**config.mk**
```make
export PLATFORM = asap7
export DESIGN_NAME = if_fetch_router
export DESIGN_NICKNAME = d
export VERILOG_FILES = /design/src/rtl/if_pkg.sv /design/src/rtl/if_region_decoder.sv /design/src/rtl/if_fetch_router.sv
export SDC_FILE = /design/constraint.sdc
export NUM_CORES = 1
export LEC_CHECK = 0
export ABC_AREA = 0
export BUFFER_PORTS_ARGS = -buffer_cell BUFx4_ASAP7_75t_R
export CELL_PAD_IN_SITES_DETAIL_PLACEMENT = 1
export CELL_PAD_IN_SITES_GLOBAL_PLACEMENT = 1
export CORE_AREA = 1 1 11.5 12.7
export CORNER = WC
export DETAILED_ROUTE_END_ITERATION = 16
export DIE_AREA = 0 0 12.5 13.7
export HOLD_SLACK_MARGIN = 6.0
export PLACE_DENSITY = 0.95
export SLEW_MARGIN = 30
export SYNTH_ARGS = -nofsm -noshare
export SYNTH_HDL_FRONTEND = slang
export SYNTH_SLANG_ARGS = --single-unit
```
**constraint.sdc**
```tcl
# times in ps, capacitances in fF
create_clock -name clk -period 515 [get_ports clk]
set_input_delay 51.5 -clock clk [delete_from_list [all_inputs] [get_ports clk]]
set_output_delay 51.5 -clock clk [all_outputs]
set_load 1 [all_outputs]
```
**src/rtl/if_pkg.sv**
```systemverilog
// if_pkg: shared constants and helpers for the instruction-fetch path.
//   NOP_INSTR  : word presented to decode when no fetched word is valid
//   TAG_ICACHE : default address tag of the instruction cache region
//   TAG_BIOS   : default address tag of the BIOS ROM region
//   idx_width(): index width for n regions, never below one bit
package if_pkg;

    localparam logic [31:0] NOP_INSTR  = 32'h0000_0000;
    localparam logic [3:0]  TAG_ICACHE = 4'h1;
    localparam logic [3:0]  TAG_BIOS   = 4'h4;

    function automatic int unsigned idx_width(input int unsigned n);
        return (n > 1) ? $clog2(n) : 1;
    endfunction

endpackage

```
**src/rtl/if_region_decoder.sv**
```systemverilog
// if_region_decoder: compares an address tag against a packed table of region
// tags and reports the lowest-indexed match as a one-hot vector and an index.
// Purely combinational. It is shared with the data-side address decoder.
//   tag_i     : address tag to decode
//   hit_any_o : at least one region matched
//   onehot_o  : one-hot of the first matching region (all zero on a miss)
//   idx_o     : index of the first matching region (0 on a miss)
module if_region_decoder
    import if_pkg::*;
#(
    parameter int unsigned NUM_REGIONS = 2,
    parameter int unsigned TAG_W       = 4,
    parameter logic [NUM_REGIONS*TAG_W-1:0] REGION_TAGS = {TAG_BIOS, TAG_ICACHE},
    parameter int unsigned IDX_W       = idx_width(NUM_REGIONS)
) (
    input  logic [TAG_W-1:0]       tag_i,
    output logic                   hit_any_o,
    output logic [NUM_REGIONS-1:0] onehot_o,
    output logic [IDX_W-1:0]       idx_o
);

    always_comb begin
        hit_any_o = 1'b0;
        onehot_o  = '0;
        idx_o     = '0;
        // Stop at the first match so that duplicate tags resolve to the lowest index.
        for (int unsigned i = 0; i < NUM_REGIONS; i++) begin
            if (!hit_any_o && (tag_i == REGION_TAGS[i*TAG_W +: TAG_W])) begin
                hit_any_o   = 1'b1;
                onehot_o[i] = 1'b1;
                idx_o       = IDX_W'(i);
            end
        end
    end

endmodule

```
**src/rtl/if_fetch_router.sv**
```systemverilog
// if_fetch_router: instruction-fetch source router.
// Decodes the fetch PC against the region tag table, drives one-hot read
// enables, registers the selection to line up with the one-cycle memory read
// latency, and muxes the returned word to decode. Misaligned or unmapped
// fetches are faults: a sticky flag and first-fault PC are captured and a
// saturating counter is kept.
//   clk, reset  : clock, synchronous active-high reset
//   pc/pc_valid : fetch address and its qualifier
//   stall       : hold selection and output, suppress requests and faults
//   fault_clr   : clear sticky fault state and counter
//   re          : one-hot read enables (combinational)
//   rd_data     : registered memory outputs, region i at [i*DATA_W +: DATA_W]
//   instr/instr_valid : word to decode and its valid flag
//   fetch_fault/fault_pc/fault_count : fault status
module if_fetch_router
    import if_pkg::*;
#(
    parameter int unsigned NUM_REGIONS = 2,
    parameter int unsigned TAG_W       = 4,
    parameter logic [NUM_REGIONS*TAG_W-1:0] REGION_TAGS = {TAG_BIOS, TAG_ICACHE},
    parameter int unsigned DATA_W      = 32,
    parameter int unsigned CNT_W       = 8
) (
    input  logic                          clk,
    input  logic                          reset,
    input  logic [31:0]                   pc,
    input  logic                          pc_valid,
    input  logic                          stall,
    input  logic                          fault_clr,
    output logic [NUM_REGIONS-1:0]        re,
    input  logic [NUM_REGIONS*DATA_W-1:0] rd_data,
    output logic [DATA_W-1:0]             instr,
    output logic                          instr_valid,
    output logic                          fetch_fault,
    output logic [31:0]                   fault_pc,
    output logic [CNT_W-1:0]              fault_count
);

    localparam int unsigned IDX_W = idx_width(NUM_REGIONS);

    logic                   hit_any;
    logic [NUM_REGIONS-1:0] hit_onehot;
    logic [IDX_W-1:0]       hit_idx;

    logic                   fetch_ok;
    logic                   fault_evt;

    logic [IDX_W-1:0] sel_d, sel_q;
    logic             valid_d, valid_q;
    logic             fault_flag_d, fault_flag_q;
    logic [31:0]      fault_pc_d, fault_pc_q;
    logic [CNT_W-1:0] fault_cnt_d, fault_cnt_q;

    if_region_decoder #(
        .NUM_REGIONS (NUM_REGIONS),
        .TAG_W       (TAG_W),
        .REGION_TAGS (REGION_TAGS),
        .IDX_W       (IDX_W)
    ) u_decoder (
        .tag_i     (pc[31:32-TAG_W]),
        .hit_any_o (hit_any),
        .onehot_o  (hit_onehot),
        .idx_o     (hit_idx)
    );

    always_comb begin
        // Reset gates requests so no memory is enabled while state is cleared.
        fetch_ok  = pc_valid && !stall && !reset && (pc[1:0] == 2'b00) && hit_any;
        fault_evt = pc_valid && !stall && !reset && ((pc[1:0] != 2'b00) || !hit_any);
        re        = fetch_ok ? hit_onehot : '0;
    end

    always_comb begin
        sel_d   = stall ? sel_q   : hit_idx;
        valid_d = stall ? valid_q : fetch_ok;

        fault_flag_d = fault_flag_q;
        fault_pc_d   = fault_pc_q;
        fault_cnt_d  = fault_cnt_q;
        if (fault_clr) begin
            fault_flag_d = 1'b0;
            fault_pc_d   = '0;
            fault_cnt_d  = '0;
        end
        // Evaluated after the clear so a coincident fault becomes the first fault.
        if (fault_evt) begin
            if (!fault_flag_d) begin
                fault_flag_d = 1'b1;
                fault_pc_d   = pc;
            end
            if (fault_cnt_d != {CNT_W{1'b1}}) begin
                fault_cnt_d = fault_cnt_d + CNT_W'(1);
            end
        end
    end

    always_ff @(posedge clk) begin
        if (reset) begin
            sel_q        <= '0;
            valid_q      <= 1'b0;
            fault_flag_q <= 1'b0;
            fault_pc_q   <= '0;
            fault_cnt_q  <= '0;
        end else begin
            sel_q        <= sel_d;
            valid_q      <= valid_d;
            fault_flag_q <= fault_flag_d;
            fault_pc_q   <= fault_pc_d;
            fault_cnt_q  <= fault_cnt_d;
        end
    end

    always_comb begin
        instr = DATA_W'(NOP_INSTR);
        if (valid_q) begin
            for (int unsigned i = 0; i < NUM_REGIONS; i++) begin
                if (sel_q == IDX_W'(i)) begin
                    instr = rd_data[i*DATA_W +: DATA_W];
                end
            end
        end
    end

    assign instr_valid = valid_q;
    assign fetch_fault = fault_flag_q;
    assign fault_pc    = fault_pc_q;
    assign fault_count = fault_cnt_q;

endmodule

```
**asap7_excerpts/config.mk**
```make
# From asap7/config.mk (excerpt)
# A value set with ?= is a default, which the design's own settings replace.
export DONT_USE_CELLS          = *x1p*_ASAP7* *xp*_ASAP7*
export DONT_USE_CELLS          += SDF* ICG*
export PLACE_DENSITY ?= 0.60
export MIN_ROUTING_LAYER       ?= M2
export MIN_CLK_ROUTING_LAYER   ?= M4
export MAX_ROUTING_LAYER       ?= M7
```
**asap7_excerpts/tech.lef**
```lef
# From asap7/lef/asap7_tech_1x_201209.lef (excerpt)
LAYER M1
  TYPE ROUTING ;
  DIRECTION VERTICAL ;
  PITCH 0.036 ;
  WIDTH 0.018 ;
END M1
LAYER M2
  TYPE ROUTING ;
  DIRECTION HORIZONTAL ;
  WIDTH 0.018 ;
  PITCH 0.045 0.036 ;
END M2
LAYER M3
  TYPE ROUTING ;
  DIRECTION VERTICAL ;
  PITCH 0.036 ;
  WIDTH 0.018 ;
END M3
LAYER M4
  TYPE ROUTING ;
  DIRECTION HORIZONTAL ;
  PITCH 0.048 ;
  WIDTH 0.024 ;
END M4
LAYER M5
  TYPE ROUTING ;
  DIRECTION VERTICAL ;
  PITCH 0.048 ;
  WIDTH 0.024 ;
END M5
LAYER M6
  TYPE ROUTING ;
  DIRECTION HORIZONTAL ;
  PITCH 0.064 ;
  WIDTH 0.032 ;
END M6
LAYER M7
  TYPE ROUTING ;
  DIRECTION VERTICAL ;
  PITCH 0.064 ;
  WIDTH 0.032 ;
  TYPE ROUTING ;
  DIRECTION VERTICAL ;
END M7
# From asap7/lef/asap7sc7p5t_28_R_1x_220121a.lef (excerpt)
SITE asap7sc7p5t
  CLASS CORE ;
  SIZE 0.054 BY 0.270 ;
END asap7sc7p5t
```
**asap7_excerpts/setRC.tcl**
```tcl
# From asap7/setRC.tcl (excerpt)
# kohm/um and fF/um, for estimates until the routed wires are extracted.
set_layer_rc -layer M2 -resistance 4.62311E-02 -capacitance 1.84542E-01
set_layer_rc -layer M3 -resistance 3.63251E-02 -capacitance 1.53955E-01
set_layer_rc -layer M4 -resistance 2.03083E-02 -capacitance 1.89434E-01
set_layer_rc -layer M5 -resistance 1.93005E-02 -capacitance 1.71593E-01
set_layer_rc -layer M6 -resistance 1.18619E-02 -capacitance 1.76146E-01
set_layer_rc -layer M7 -resistance 1.25311E-02 -capacitance 1.47030E-01
set_wire_rc -signal -resistance 3.23151E-02 -capacitance 1.73323E-01
set_wire_rc -clock -resistance 5.13971E-02 -capacitance 1.44549E-01
```
**asap7_excerpts/cells.lib**
```liberty
/* An excerpt, not the whole library; the values are those that the flow read. Cells: for some kinds
   of gate, the type with the most instances after synthesis of the first run. Some cells of the
   worst setup path after layout of the first run are included. Some of that path's arcs have their
   delay table, with only the index points near the path's slews and loads. Where several tables fit
   an arc's edges, the slowest sets its delay; tables that set no delay on this path are left out.
   All files have the units and conditions of the first. Other cells, attributes and tables are
   omitted. */
/* asap7/lib/NLDM/asap7sc7p5t_AO_RVT_SS_nldm_211120.lib.gz */
library (asap7sc7p5t_AO_RVT_SS_nldm_211120) {
  delay_model : table_lookup;
  capacitive_load_unit (1,ff);
  leakage_power_unit : "1pW";
  time_unit : "1ps";
  voltage_unit : "1V";
  nom_temperature : 100;
  nom_voltage : 0.63;
  operating_conditions (PVT_0P63V_100C) {
    process : 1;
    temperature : 100;
    voltage : 0.63;
  }
  lu_table_template (delay_template_7x7_x1) {
    variable_1 : input_net_transition;
    variable_2 : total_output_net_capacitance;
  }
  cell (AO21x1_ASAP7_75t_R) {
    area : 0.08748;
    pin (Y) {
      direction : output;
      function : "(A1 * A2) + (B)";
      timing () {
        related_pin : "B";
        timing_sense : positive_unate;
        timing_type : combinational;
        when : "(!A1 * A2)";
        cell_fall (delay_template_7x7_x1) {
          index_1 ("10, 20");
          index_2 ("0.72, 1.44");
          values ( \
            "32.5565, 37.1781", \
            "34.9007, 39.5338" \
          );
        }
      }
    }
    pin (A1) {
      direction : input;
      capacitance : 0.514506;
    }
    pin (A2) {
      direction : input;
      capacitance : 0.528252;
    }
    pin (B) {
      direction : input;
      capacitance : 0.529141;
    }
  }
}
/* asap7/lib/NLDM/asap7sc7p5t_INVBUF_RVT_SS_nldm_220122.lib.gz */
library (asap7sc7p5t_INVBUF_RVT_SS_nldm_211120) {
  lu_table_template (delay_template_7x7_x1) {
    variable_1 : input_net_transition;
    variable_2 : total_output_net_capacitance;
  }
  cell (BUFx2_ASAP7_75t_R) {
    area : 0.0729;
    pin (Y) {
      direction : output;
      function : "A";
      timing () {
        related_pin : "A";
        timing_sense : positive_unate;
        timing_type : combinational;
        cell_fall (delay_template_7x7_x1) {
          index_1 ("20, 40");
          index_2 ("5.76, 11.52, 23.04, 46.08");
          values ( \
            "45.5072, 60.0092, 88.1342, 144.035", \
            "52.5143, 66.8659, 94.9252, 150.788" \
          );
        }
      }
    }
    pin (A) {
      direction : input;
      capacitance : 0.5065;
    }
  }
  cell (BUFx4_ASAP7_75t_R) {
    area : 0.10206;
    pin (Y) {
      direction : output;
      function : "A";
      timing () {
        related_pin : "A";
        timing_sense : positive_unate;
        timing_type : combinational;
        cell_fall (delay_template_7x7_x1) {
          index_1 ("10, 20, 40");
          index_2 ("2.88, 5.76, 11.52");
          values ( \
            "41.3493, 46.899, 55.8737", \
            "44.8485, 50.4083, 59.4001", \
            "52.3152, 57.8161, 66.8055" \
          );
        }
      }
    }
    pin (A) {
      direction : input;
      capacitance : 0.511385;
    }
  }
  cell (INVx1_ASAP7_75t_R) {
    area : 0.04374;
    leakage_power () {
      value : 707.158;
    }
    pin (Y) {
      direction : output;
      function : "!A";
    }
    pin (A) {
      direction : input;
      capacitance : 0.578766;
    }
  }
}
/* asap7/lib/NLDM/asap7sc7p5t_SEQ_RVT_SS_nldm_220123.lib */
library (asap7sc7p5t_SEQ_RVT_SS_nldm_220123) {
  lu_table_template (delay_template_7x7) {
    variable_1 : input_net_transition;
    variable_2 : total_output_net_capacitance;
  }
  cell (DFFHQNx1_ASAP7_75t_R) {
    area : 0.2916;
    leakage_power () {
      value : 3148.24;
    }
    pin (QN) {
      direction : output;
      function : "IQN";
      timing () {
        related_pin : "CLK";
        timing_sense : non_unate;
        timing_type : rising_edge;
        cell_fall (delay_template_7x7) {
          index_1 ("20, 40");
          index_2 ("0.72, 1.44");
          values ( \
            "74.375, 82.6789", \
            "81.2066, 89.5065" \
          );
        }
      }
    }
    pin (CLK) {
      direction : input;
      capacitance : 0.446638;
    }
    pin (D) {
      direction : input;
      capacitance : 0.524726;
    }
    ff (IQN,IQNN) {
      clocked_on : "CLK";
      next_state : "!D";
    }
  }
}
/* asap7/lib/NLDM/asap7sc7p5t_SIMPLE_RVT_SS_nldm_211120.lib.gz */
library (asap7sc7p5t_SIMPLE_RVT_SS_nldm_211120) {
  lu_table_template (delay_template_7x7_x1) {
    variable_1 : input_net_transition;
    variable_2 : total_output_net_capacitance;
  }
  cell (AND2x2_ASAP7_75t_R) {
    area : 0.08748;
    leakage_power () {
      value : 2258.46;
    }
    pin (Y) {
      direction : output;
      function : "(A * B)";
      timing () {
        related_pin : "A";
        timing_sense : positive_unate;
        timing_type : combinational;
        cell_fall (delay_template_7x7_x1) {
          index_1 ("40, 80, 160, 320");
          index_2 ("1.44, 2.88");
          values ( \
            "42.3114, 47.0452", \
            "54.4402, 59.4088", \
            "70.7507, 76.2048", \
            "92.7815, 98.9218" \
          );
        }
      }
      timing () {
        related_pin : "B";
        timing_sense : positive_unate;
        timing_type : combinational;
        cell_fall (delay_template_7x7_x1) {
          index_1 ("10, 20, 40");
          index_2 ("1.44, 2.88");
          values ( \
            "30.1334, 34.8366", \
            "33.7086, 38.4094", \
            "40.9098, 45.5245" \
          );
        }
      }
    }
    pin (A) {
      direction : input;
      capacitance : 0.447496;
    }
    pin (B) {
      direction : input;
      capacitance : 0.490388;
    }
  }
}
```
# [After elaboration in Yosys (flattened, before gate mapping)]
# Index checks and enable logic that the tools add are counted.
[totals] latch_bits=0 inputBits=101 n_memories=0 ram_bits=0 romBits=0 register_bits=43
[op_classes] shift=0 n_eq_ne=3 multipliers=0 mux=14 reduce_logical=13 div=0 n_bitwise=0 magnitude_cmp=0 add_sub_neg=1
[op_table] operator="32-bit 2-to-1 mux" count=5
[op_table] operator="8-bit 2-to-1 mux" count=3
[op_table] operator="8-bit by 1-bit adder with 8-bit output, second input constant" count=1
[op_table] operator="8-bit inequality test, second input constant" count=1
[op_table] operator="1-bit logical AND" count=6
[op_table] operator="1-bit 2-to-1 mux" count=5
[op_table] operator="4-bit by 1-bit == test with 1-bit output, second input constant" count=1
[op_table] operator="4-bit by 3-bit == test with 1-bit output, second input constant" count=1
[op_table] operator="1-bit logical NOT" count=4
[op_table] operator="2-bit logical NOT" count=1
[op_table] operator="2-bit 2-to-1 mux" count=1
[op_table] operator="2-bit nonzero test" count=1
[op_table] operator="1-bit logical OR" count=1

# [Longest topological paths before layout]
# Gate-level depths: netlist of the first run.
[depth] word_depth=9 depth_mapped=7 ltp_nobuf=4

# [Hierarchy]
# A second synthesis of the first run with hierarchy kept.
[unflattened] hier_cells=374 area_unflattened_um2=41.743
[modules_own_cells] module="if_fetch_router" seq_area_each_um2=12.539 cells_each=366 n_inst=1 area_each_um2=40.911
[modules_own_cells] module="if_region_decoder" seq_area_each_um2=0.000 cells_each=8 n_inst=1 area_each_um2=0.831

# [Worst setup path after synthesis of the first run]
# Ideal clock, no wire load.
[synth_timing] path_type="input -> register" startpoint="input port pc[0]" endpoint="register fault_cnt_q[3] (netlist: fault_count[3])" arrival_ps=314.5 slack_ps=171.7 n_path_buf=2 path_stages=6 cell_sequence="OR4x1 > OA211x2 > BUFx6f > BUFx3 > AOI211x1 > OA31x2"
[synth_via] elab_chain_len=4
[synth_lines] item="start, declared" line="if_fetch_router.sv:26" rtl="input logic [31:0] pc,"
[synth_lines] item="2-bit nonzero test" line="if_fetch_router.sv:69" rtl="fault_evt = pc_valid && !stall && !reset && ((pc[1:0] != 2'b00) || !hit_any);"
[synth_lines] item="1-bit logical OR" line="if_fetch_router.sv:69"
[synth_lines] item="1-bit logical AND" line="if_fetch_router.sv:69"
[synth_lines] item="8-bit 2-to-1 mux" line="if_fetch_router.sv:86" rtl="if (fault_evt) begin"
[synth_lines] item="end signal, assigned" line="if_fetch_router.sv:109" rtl="fault_cnt_q <= fault_cnt_d;"
[synth_lines] item="end, declared" line="if_fetch_router.sv:52" rtl="logic [CNT_W-1:0] fault_cnt_d, fault_cnt_q;"
# No other way between the ends.
# A chain may end at the register's enable or synchronous reset.

# [Worst setup path after layout of the first run]
[layout_timing] startpoint="register sel_q" endpoint="output port instr[0]"
[layout_via] elab_chain_len=2
[layout_lines] item="start, declared" line="if_fetch_router.sv:48" rtl="logic [IDX_W-1:0] sel_d, sel_q;"
[layout_lines] item="start signal, assigned" line="if_fetch_router.sv:105" rtl="sel_q <= sel_d;"
[layout_lines] item="32-bit 2-to-1 mux" line="if_fetch_router.sv:117" rtl="if (sel_q == IDX_W'(i)) begin"
[layout_lines] item="32-bit 2-to-1 mux" line="if_fetch_router.sv:115" rtl="if (valid_q) begin"
[layout_lines] item="end, declared" line="if_fetch_router.sv:32" rtl="output logic [DATA_W-1:0] instr,"
# No other way between the ends.

# [Use of the excerpt's cells after synthesis of the first run]
[synth_cells_by_type] cell="AND2x2" count=69 area_um2=6.036
[synth_cells_by_type] cell="INVx1" count=50 area_um2=2.187
[synth_cells_by_type] cell="DFFHQNx1" count=43 area_um2=12.539
[synth_cells_by_type] cell="AO21x1" count=32 area_um2=2.799
[synth_cells_by_type] cell="BUFx2" count=27 area_um2=1.968
[synth_cells_by_type] cell="other types (19)" count=150 area_um2=17.948
[synth_cells_by_type] cell="all cells" count=371 area_um2=43.478

# [Slew, load and delay along the final worst setup path of the first run]
# Extracted parasitics: loads include the wires, and delays are computed at the effective capacitance, not at the whole load.
[layout_launch] path_type="register -> output" launch_clock_arrival_ps=82.0
[layout_arcs] cell="DFFHQNx1" pins="CLK to QN" edge_in_out="rise to fall" input_wire_delay_ps=0.0 input_transition_ps=38.3 load_cap_fF=1.19 cell_delay_ps=86.0
[layout_arcs] cell="BUFx2" pins="A to Y" edge_in_out="fall to fall" input_wire_delay_ps=0.0 input_transition_ps=36.4 load_cap_fF=18.25 cell_delay_ps=79.6
[layout_arcs] cell="AND2x2" pins="A to Y" edge_in_out="fall to fall" input_wire_delay_ps=3.3 input_transition_ps=105.8 load_cap_fF=0.57 cell_delay_ps=56.6
[layout_arcs] cell="AO21x1" pins="B to Y" edge_in_out="fall to fall" input_wire_delay_ps=0.0 input_transition_ps=15.2 load_cap_fF=1.05 cell_delay_ps=35.8
[layout_arcs] cell="AND2x2" pins="B to Y" edge_in_out="fall to fall" input_wire_delay_ps=0.1 input_transition_ps=18.7 load_cap_fF=0.65 cell_delay_ps=30.7
[layout_arcs] cell="BUFx4" pins="A to Y" edge_in_out="fall to fall" input_wire_delay_ps=0.1 input_transition_ps=14.2 load_cap_fF=1.22 cell_delay_ps=39.6
[layout_path_end] arrival_ps=414.0 required_ps=463.5 slack_ps=49.5

==> results of run 1 <==
critical path: stages (launching register included):
cell	delay, ps
DFFHQNx1	86
BUFx2	80
AND2x2	57
AO21x1	36
AND2x2	31
BUFx4	40
worst paths after layout:
check / startpoint / end / cells past startpoint
worst max-delay path: sel_q$_SDFFE_PP0N_ / instr[0] / 5
worst min-delay path: reset / fetch_fault$_SDFF_PP0_ / 3
worst max register to register: fault_count[1]$_SDFF_PP0_ / fault_count[4]$_SDFF_PP0_ / 4
worst min register to register: fault_pc[31]$_SDFF_PP0_ / fault_pc[31]$_SDFF_PP0_ / 2
per-layer routing:
metal / routed length [µm] / global-route usage, % / vias up
M7: 0 / 0 / -
M6: 0 / 0 / 0
M5: 49 / 2.68 / 0
M4: 179 / 3.89 / 55
M3: 558 / 16.7 / 231
M2: 461 / 19.8 / 1954
M1: - / - / 1562
sequential cells by signal, summed over array words and instances (netlist names):
signal and flops:
sel_q 1, fetch_fault 1, fault_pc 32, instr_valid 1, fault_count 8
cell families after synthesis:
logic type,synth area share [%]
compound gates,32.7
buf+inv,11.6
xor+xnor,0.369
simple gates,26.4
flops,28.8
layout make-up:
cell class,instances,area (µm²)
well taps,86,2.51
fillers,896,58.2
inverters,50,2.20
flip-flops and latches,43,12.6
repair buffers,185,18.8
clock buffers,8,0.860
multi-input cells,244,25.9
report_power, final:
group / leakage [nW] / internal [mW] / switching (mW)
registers: 110 / 0.0795 / 0.00108
clock network: 14.4 / 0.0230 / 0.0253
logic: 896 / 0.0251 / 0.0143
total: 1020 / 0.128 / 0.0407
synth_stat cells:
| cell | number | share of area (%) |
|---|---|---|
| AO32x1 | 2 | 0.54 |
| INVx1 | 50 | 5.0 |
| BUFx6f | 2 | 0.67 |
| DFFHQNx1 | 43 | 29 |
| OR2x2 | 3 | 0.60 |
| OA31x2 | 2 | 1.0 |
| OA21x2 | 38 | 8.9 |
| BUFx2 | 27 | 4.5 |
| AND3x1 | 34 | 6.8 |
| OR4x1 | 3 | 0.70 |
| AND2x2 | 69 | 14 |
| NOR2x1 | 5 | 1.0 |
| AND5x1 | 1 | 0.27 |
| NOR3x1 | 2 | 0.74 |
| AOI21x1 | 2 | 0.54 |
| AOI211x1 | 36 | 14 |
| OR3x1 | 3 | 0.60 |
| BUFx12f | 1 | 0.60 |
| AO21x1 | 32 | 6.4 |
| OA211x2 | 3 | 0.80 |
| BUFx3 | 4 | 0.80 |
| AND4x1 | 5 | 1.2 |
| XNOR2x2 | 1 | 0.37 |
| NAND2x1 | 3 | 0.60 |
stage by stage:
stage / cells / utilization [%] / power (mW)
CTS: 616 / 51.9 / 0.170
detailed placement: 607 / 51.1 / 0.125
floorplan: 371 / - / 0.104
finish: 616 / 51.9 / 0.169
global placement: 607 / 51.1 / 0.124
global route: 616 / 51.9 / 0.174
cell usage in the layout (no fill, tap or decap):
master      n
AND2x2     69
AND3x1     34
AND4x1      5
AND5x1      1
AO21x1     32
AO32x1      2
AOI211x1   36
AOI21x1     2
BUFx10      1
BUFx2       7
BUFx3       2
BUFx4     181
BUFx6f      2
DFFHQNx1   42
DFFHQNx2    1
INVx1      49
INVx2       1
NAND2x1     3
NOR2x1      5
NOR3x1      2
OA211x2     3
OA21x2     38
OA31x2      2
OR2x2       3
OR3x1       3
OR4x1       3
XNOR2x2     1
==> out/metrics.yaml, run 1 <==
required_ps: 464
worst_pin_slew_ps: 180
vias: 3802
start_util_pct: 35.9
cts.clk_slew.worst_paths_ps: 38
powerDensity_nw_per_um2: 2700
nets: 630
rrSetupSlack_ps: 154
insertion_delay_ps: 82
synth_cell_type_count: 24
placed_area_um2: 61.9
grt-ovfl-total: 0
finalCritPeriodShare_pct: 90.4
hold_class: "input pin to flop"
startpoint_type: "flop"
die_h_um: 13.7
worstPathMaxFanout: 32
hold_viol: 0
diodes: 0
cts_sinks: 43
maxCapViolations: 0
first_pass_iters: 2
fmax_ghz: 2.15
crit_type: "flop to output port"
hold_slack_ps: 18.2
dr.first_iter.drc_count: 80
htree_levels: 2
drive_gt1_share_pct: 58.7
setup-violations-final: 0
synth-seq-area-share_pct: 28.8
row_count: 43
ys_ff_latch: 43
yosysWarnings: 1
status: "finished clean"
grt_usage_pct: 8.79
port-buffer-count: 176
cts_setup_buffers: 0
design_area_um2: 62.8
fin_skew_ps: 5.21
worst_slack_ps: 49.5
synthesis.area_per_instance_um2: 0.117
vdd_drop_max_mv: 1.40
via_per_inst: 6.17
setup_tns_ps: 0
io_pins: 177
period_needed_ps: 465
grt_pass1_wl_um: 1980
dp_worst_setup_slack_ps: 100
ant_nets: 0
synth_nets: 472
synthCells: 371
post_drt_wl_per_cell_um: 2.03
syn2layout_area_growth_pct: 44.4
gp_congestion: 0.522
cts_tree: "built"
root_buffer: "BUFx4"
grt_max_degree: 47
core_region_area_um2: 121
grt_pass1_vias: 3945
drt_wl_total_um: 1250
cts.repair.resized: 0
cp_data_arrival_time_ps: 414
rsz0062_at_grt: "no"
hold_buffers: 1
die_area_um2: 171
max-clock-path-buffers: 2
numCtsBuffers: 5
drv_slew: 0
drc: 0
hpwlAfterDp_um: 1010
die_x_um: 12.5
syn-cell-area_um2: 43.5
maxSlewHeadroom_pct: 43.6
end_kind: "output port"
leakagePower_nw: 1020
No activity file was read; power rests on OpenSTA's default activity.
==> inputs of run 2 (changes only) <==
--- a/config.mk
+++ b/config.mk
@@ -6,13 +6,14 @@
 export NUM_CORES = 1
 export LEC_CHECK = 0
 export ABC_AREA = 0
-export BUFFER_PORTS_ARGS = -buffer_cell BUFx4_ASAP7_75t_R
+export BUFFER_PORTS_ARGS = -buffer_cell BUFx2_ASAP7_75t_R
 export CELL_PAD_IN_SITES_DETAIL_PLACEMENT = 1
 export CELL_PAD_IN_SITES_GLOBAL_PLACEMENT = 1
 export CORE_AREA = 1 1 11.5 12.7
 export CORNER = WC
 export DETAILED_ROUTE_END_ITERATION = 16
 export DIE_AREA = 0 0 12.5 13.7
+export GPL_TIMING_DRIVEN = 0
 export HOLD_SLACK_MARGIN = 6.0
 export PLACE_DENSITY = 0.95
 export SLEW_MARGIN = 30
==> run 2 against run 1 <==
Against the previous run: maximum frequency rose by 2.8%; die area did not move; combinational power fell by 11%; non-clock buffer count rose by 26; register-to-register slack got worse by 2 ps; flip-flop and latch count did not move; critical path depth did not move; largest cell class unchanged; via count rose by 5.7%; global-route usage rose by 0.32 points; clock-buffer cell count fell by 2.
==> out/metrics.yaml, run 2 (same netlist as run 1, synthesis figures left out) <==
root_buffer: "BUFx4"
drt_wl_total_um: 1330
vdd_drop_max_mv: 1.44
numCtsBuffers: 5
combPwrFrac_pct: 22.4
cp_top_family: "buffers and inverters"
leakagePower_nw: 856
worst_pin_slew_ps: 80.9
grt_pass1_wl_um: 2040
status: "finished clean"
htree_levels: 2
syn2layout_area_growth_pct: 37.1
switchingPower_mw: 0.0425
layout_commonest_cell: "BUFx2"
core_region_area_um2: 121
cp_data_arrival_time_ps: 401
cts_tree: "built"
die_x_um: 12.5
grt-ovfl-total: 0
insertion_delay_ps: 84
end_kind: "output port"
pwr-share-seq_pct: 50.7
critPathMaxStageDelay_ps: 108
final_cell_mix: "205 x BUFx2, 69 x AND2x2, 50 x INVx1, 43 x DFFHQNx1, 38 x OA21x2"
pwr-share-clk_pct: 26.9
finalCritPeriodShare_pct: 87.9
cts.clk_slew.worst_paths_ps: 41
startpoint_type: "flop"
cts.repair.resized: 0
die_area_um2: 171
design_area_um2: 59.6
setup-violations-final: 0
hold_class: "input pin to flop"
powerDensity_nw_per_um2: 2670
io_pins: 177
vias: 4019
period_needed_ps: 453
placed_area_um2: 58.8
grt_pass1_vias: 4116
grt_max_degree: 14
first_pass_iters: 2
via_per_inst: 6.26
setup_tns_ps: 0
rsz0062_at_grt: "no"
worst_slack_ps: 62.2
cts_sinks: 43
cp_num_buf_inv: 3
drive_gt1_share_pct: 60.3
grt_usage_pct: 9.12
die_h_um: 13.7
worstPathMaxFanout: 10
crit_type: "flop to output port"
post_drt_wl_per_cell_um: 2.06
start_util_pct: 35.9
hold_viol: 0
slowest_stage: "DFFHQNx1"
p_int_mw: 0.116
port-buffer-count: 176
maxCapViolations: 0
cp_cell_sequence: "INVx1 -> BUFx2 -> AO21x1 -> AND2x2 -> BUFx2"
maxSlewHeadroom_pct: 74.7
row_count: 43
diodes: 0
cts_setup_buffers: 0
fin_skew_ps: 5.55
nets: 656
drv_slew: 0
dp_worst_setup_slack_ps: 122
cpMostUsedCell: "BUFx2"
drc: 0
max-clock-path-buffers: 2
switching_share_pct: 26.7
fmax_ghz: 2.21
largest_reg_flops: 32
required_ps: 464
ant_nets: 0
dr.first_iter.drc_count: 29
hold_buffers: 1
gp_congestion: 0.529
hpwlAfterDp_um: 1110
[run 2: area by class of cell]
| cell class | count | area [µm²] |
|---|---|---|
| flip-flops and latches | 43 | 12.5 |
| clock inverters | 2 | 0.146 |
| inverters | 50 | 2.19 |
| repair buffers | 177 | 12.9 |
| plain buffers | 34 | 2.87 |
| clock buffers | 6 | 0.583 |
| fillers | 925 | 61.4 |
| well taps | 86 | 2.51 |
| multi-input cells | 244 | 25.9 |
[run 2: metal layers]
metal  share of wire (%)  routed length [µm]  track usage [%]
M6                     0                   0                0
M5                   3.4                  45             2.49
M2                    35                 467             19.9
M3                    47                 618             18.1
M7                     0                   0                0
M4                    15                 193             3.96
[run 2: worst paths after layout]
kind | depth (start not counted) | end | slack (ps) | start
hold reg to reg | 2 | fault_pc[31]$_SDFF_PP0_ | 109 | fault_pc[31]$_SDFF_PP0_
hold / removal | 3 | fetch_fault$_SDFF_PP0_ | 12 | reset
setup / recovery | 5 | instr[12] | 62 | sel_q$_SDFFE_PP0N_
setup reg to reg | 5 | fault_count[6]$_SDFF_PP0_ | 152 | fault_count[2]$_SDFF_PP0_
[run 2: worst reg2reg max path, delay by kind of cell, from the launching register on]
family	cells	stage delay, ps
AND/OR/NAND/NOR	2	133
flip-flops	1	103
AO/OA/AOI/OAI	2	86
buffers and inverters	1	24
[run 2: power groups by stage]
stage,sequential [mW],clock (mW),combinational [mW]
floorplan,0.0838,0,0.0201
global placement,0.0839,0,0.0348
detailed placement,0.0840,0,0.0357
CTS,0.0807,0.0434,0.0359
global route,0.0807,0.0458,0.0374
finish,0.0807,0.0429,0.0357
[run 2: per-stage QoR]
stage               util (%)  hold slack [ps]  cells  total power [mW]
floorplan                  -             42.8    371             0.104
CTS                     49.3             12.1    642             0.160
global placement        48.6             84.3    633             0.119
global route            49.3             8.80    642             0.164
finish                  49.3             12.3    642             0.159
detailed placement      48.6             85.0    633             0.120
==> inputs of run 3 (changes only) <==
--- a/config.mk
+++ b/config.mk
@@ -16,6 +16,7 @@
 export GPL_TIMING_DRIVEN = 0
 export HOLD_SLACK_MARGIN = 6.0
 export PLACE_DENSITY = 0.95
+export REMOVE_ABC_BUFFERS = 1
 export SLEW_MARGIN = 30
 export SYNTH_ARGS = -nofsm -noshare
 export SYNTH_HDL_FRONTEND = slang
==> run 3 against run 2 <==
Against the previous run: maximum frequency fell by 5.8%; cell count fell by 3.6%; non-clock buffer count fell by 23; combinational power fell by 4%; register-to-register slack got worse by 25 ps; first-iteration DRC count rose by 120%; core utilization fell by 0.67 points; critical path depth did not move; design area fell by 1.4%; power rose by 3.9%; clock power rose by 16%; largest cell class unchanged.
==> out/metrics.yaml, run 3 (same netlist as run 1, synthesis figures left out) <==
status: "finished clean"
hold_viol: 0
worst_pin_slew_ps: 214
drv_slew: 0
drc: 0
slowest_stage: "DFFHQNx2"
vdd_drop_max_mv: 1.72
worstSetupPathDepth: 5
die_area_um2: 171
setup-violations-final: 0
grt_pass1_wl_um: 1960
crit_type: "flop to output port"
placed_area_um2: 57.7
period_needed_ps: 480
row_count: 43
powerDensity_nw_per_um2: 2810
cts_sinks: 43
required_ps: 464
diodes: 0
timing.rr.start: "fetch_fault$_SDFF_PP0_"
io_pins: 177
core_region_area_um2: 121
first_pass_iters: 4
drt_wl_total_um: 1240
rsz0062_at_grt: "no"
post_drt_wl_per_cell_um: 2.01
final_cell_mix: "176 x BUFx2, 69 x AND2x2, 47 x INVx1, 41 x DFFHQNx1, 38 x OA21x2"
syn2layout_area_growth_pct: 35.2
hold_end: "fetch_fault$_SDFF_PP0_"
maxCapViolations: 0
final_cells: 619
numCtsBuffers: 5
layout_commonest_cell: "BUFx2"
grt_usage_pct: 8.67
via_per_inst: 6.22
maxSlewHeadroom_pct: 33.2
startpoint_type: "flop"
cp_num_buf_inv: 3
hold_depth: 3
nets: 633
cts_tree: "built"
die_x_um: 12.5
cp_cell_sequence: "INVx3 -> BUFx6f -> AO21x1 -> AND2x2 -> BUFx2"
die_h_um: 13.7
grt-ovfl-total: 0
largest_reg_flops: 32
cp_data_arrival_time_ps: 429
worstPathMaxFanout: 19
root_buffer: "BUFx4"
fillers: 905
htree_levels: 2
max-clock-path-buffers: 2
fmax_ghz: 2.08
multi_input_area_um2: 25.9
ff2ff_path_depth: 3
critPathMaxStageDelay_ps: 145
placed_cells: 609
insertion_delay_ps: 83
fin_skew_ps: 6.02
cp_top_family: "flip-flops"
start_util_pct: 35.9
design_area_um2: 58.8
grt_max_degree: 44
cts.clk_slew.worst_paths_ps: 39
timing.rr.end: "fault_pc[20]$_SDFF_PP0_"
hpwlAfterDp_um: 1000
grt_pass1_vias: 4007
min_from: "reset"
port-buffer-count: 176
vias: 3853
end_kind: "output port"
gp_congestion: 0.543
ant_nets: 0
hold_class: "input pin to flop"
dr.first_iter.drc_count: 63
rrSetupSlack_ps: 126
drive_gt1_share_pct: 59.5
ff_latch_area_um2: 12.6
leakagePower_nw: 849
finalCritPeriodShare_pct: 93.3
==> run 3: final cells by class <==
| class | instances | share of cell area [%] |
|---|---|---|
| Inverter | 50 | 3.82 |
| Timing Repair Buffer | 188 | 25.0 |
| Sequential cell | 43 | 21.4 |
| Clock inverter | 2 | 0.298 |
| Tap cell | 86 | 4.26 |
| Clock buffer | 6 | 1.21 |
| Multi-Input combinational cell | 244 | 44.0 |
==> run 3: how the worst max path moves through the flow <==
stage                                 from                     end
floorplan           fetch_fault$_SDFF_PP0_  fault_pc[0]$_SDFF_PP0_
global placement        sel_q$_SDFFE_PP0N_               instr[29]
detailed placement      sel_q$_SDFFE_PP0N_               instr[28]
CTS                     sel_q$_SDFFE_PP0N_               instr[28]
global route            sel_q$_SDFFE_PP0N_               instr[26]
finish                  sel_q$_SDFFE_PP0N_               instr[26]
==> run 3: tightest hold or removal path, stage by stage <==
cell,delay [ps]
BUFx2,19
BUFx2,36
AOI21x1,17
==> run 3: per-layer routing <==
layer	routed length (µm)	share of wire (%)	GRT usage, %	vias up
M1	-	-	-	1568
M2	426	34	17.5	1949
M3	580	47	17.2	236
M4	134	11	3.44	100
M5	101	8.1	4.26	0
M6	0	0	0	0
M7	0	0	0	-
==> run 3: timing repair <==
| action | CTS | global route |
|---|---|---|
| pin swaps | 0 | 0 |
| setup buffers | 1 | 0 |
| endpoints found under the hold margin | 1 | 0 |
| endpoints found under the setup margin | 19 | 10 |
| hold buffers | 1 | 0 |
| gates resized for setup | 0 | 1 |
==> run 3: through the flow <==
step / TNS [ps] / hold WS [ps] / util, % / worst slack (ps) / power, mW
floorplan: 0 / 42.8 / - / 15.4 / 0.100
detailed placement: 0 / 90.0 / 47.7 / 70.0 / 0.119
CTS: 0 / 14.9 / 48.6 / 14.9 / 0.166
global placement: -5144 / 84.8 / 46.2 / -94.5 / 0.116
global route: 0 / 15.1 / 48.6 / 13.6 / 0.169
finish: 0 / 16.3 / 48.6 / 34.5 / 0.165
==> run 3: report_power, final <==
group | leakage (nW) | internal [mW] | switching [mW] | total [mW]
logic | 723 | 0.0197 | 0.0140 | 0.0344
clock network | 15.3 | 0.0218 | 0.0279 | 0.0498
registers | 111 | 0.0795 | 0.00158 | 0.0812
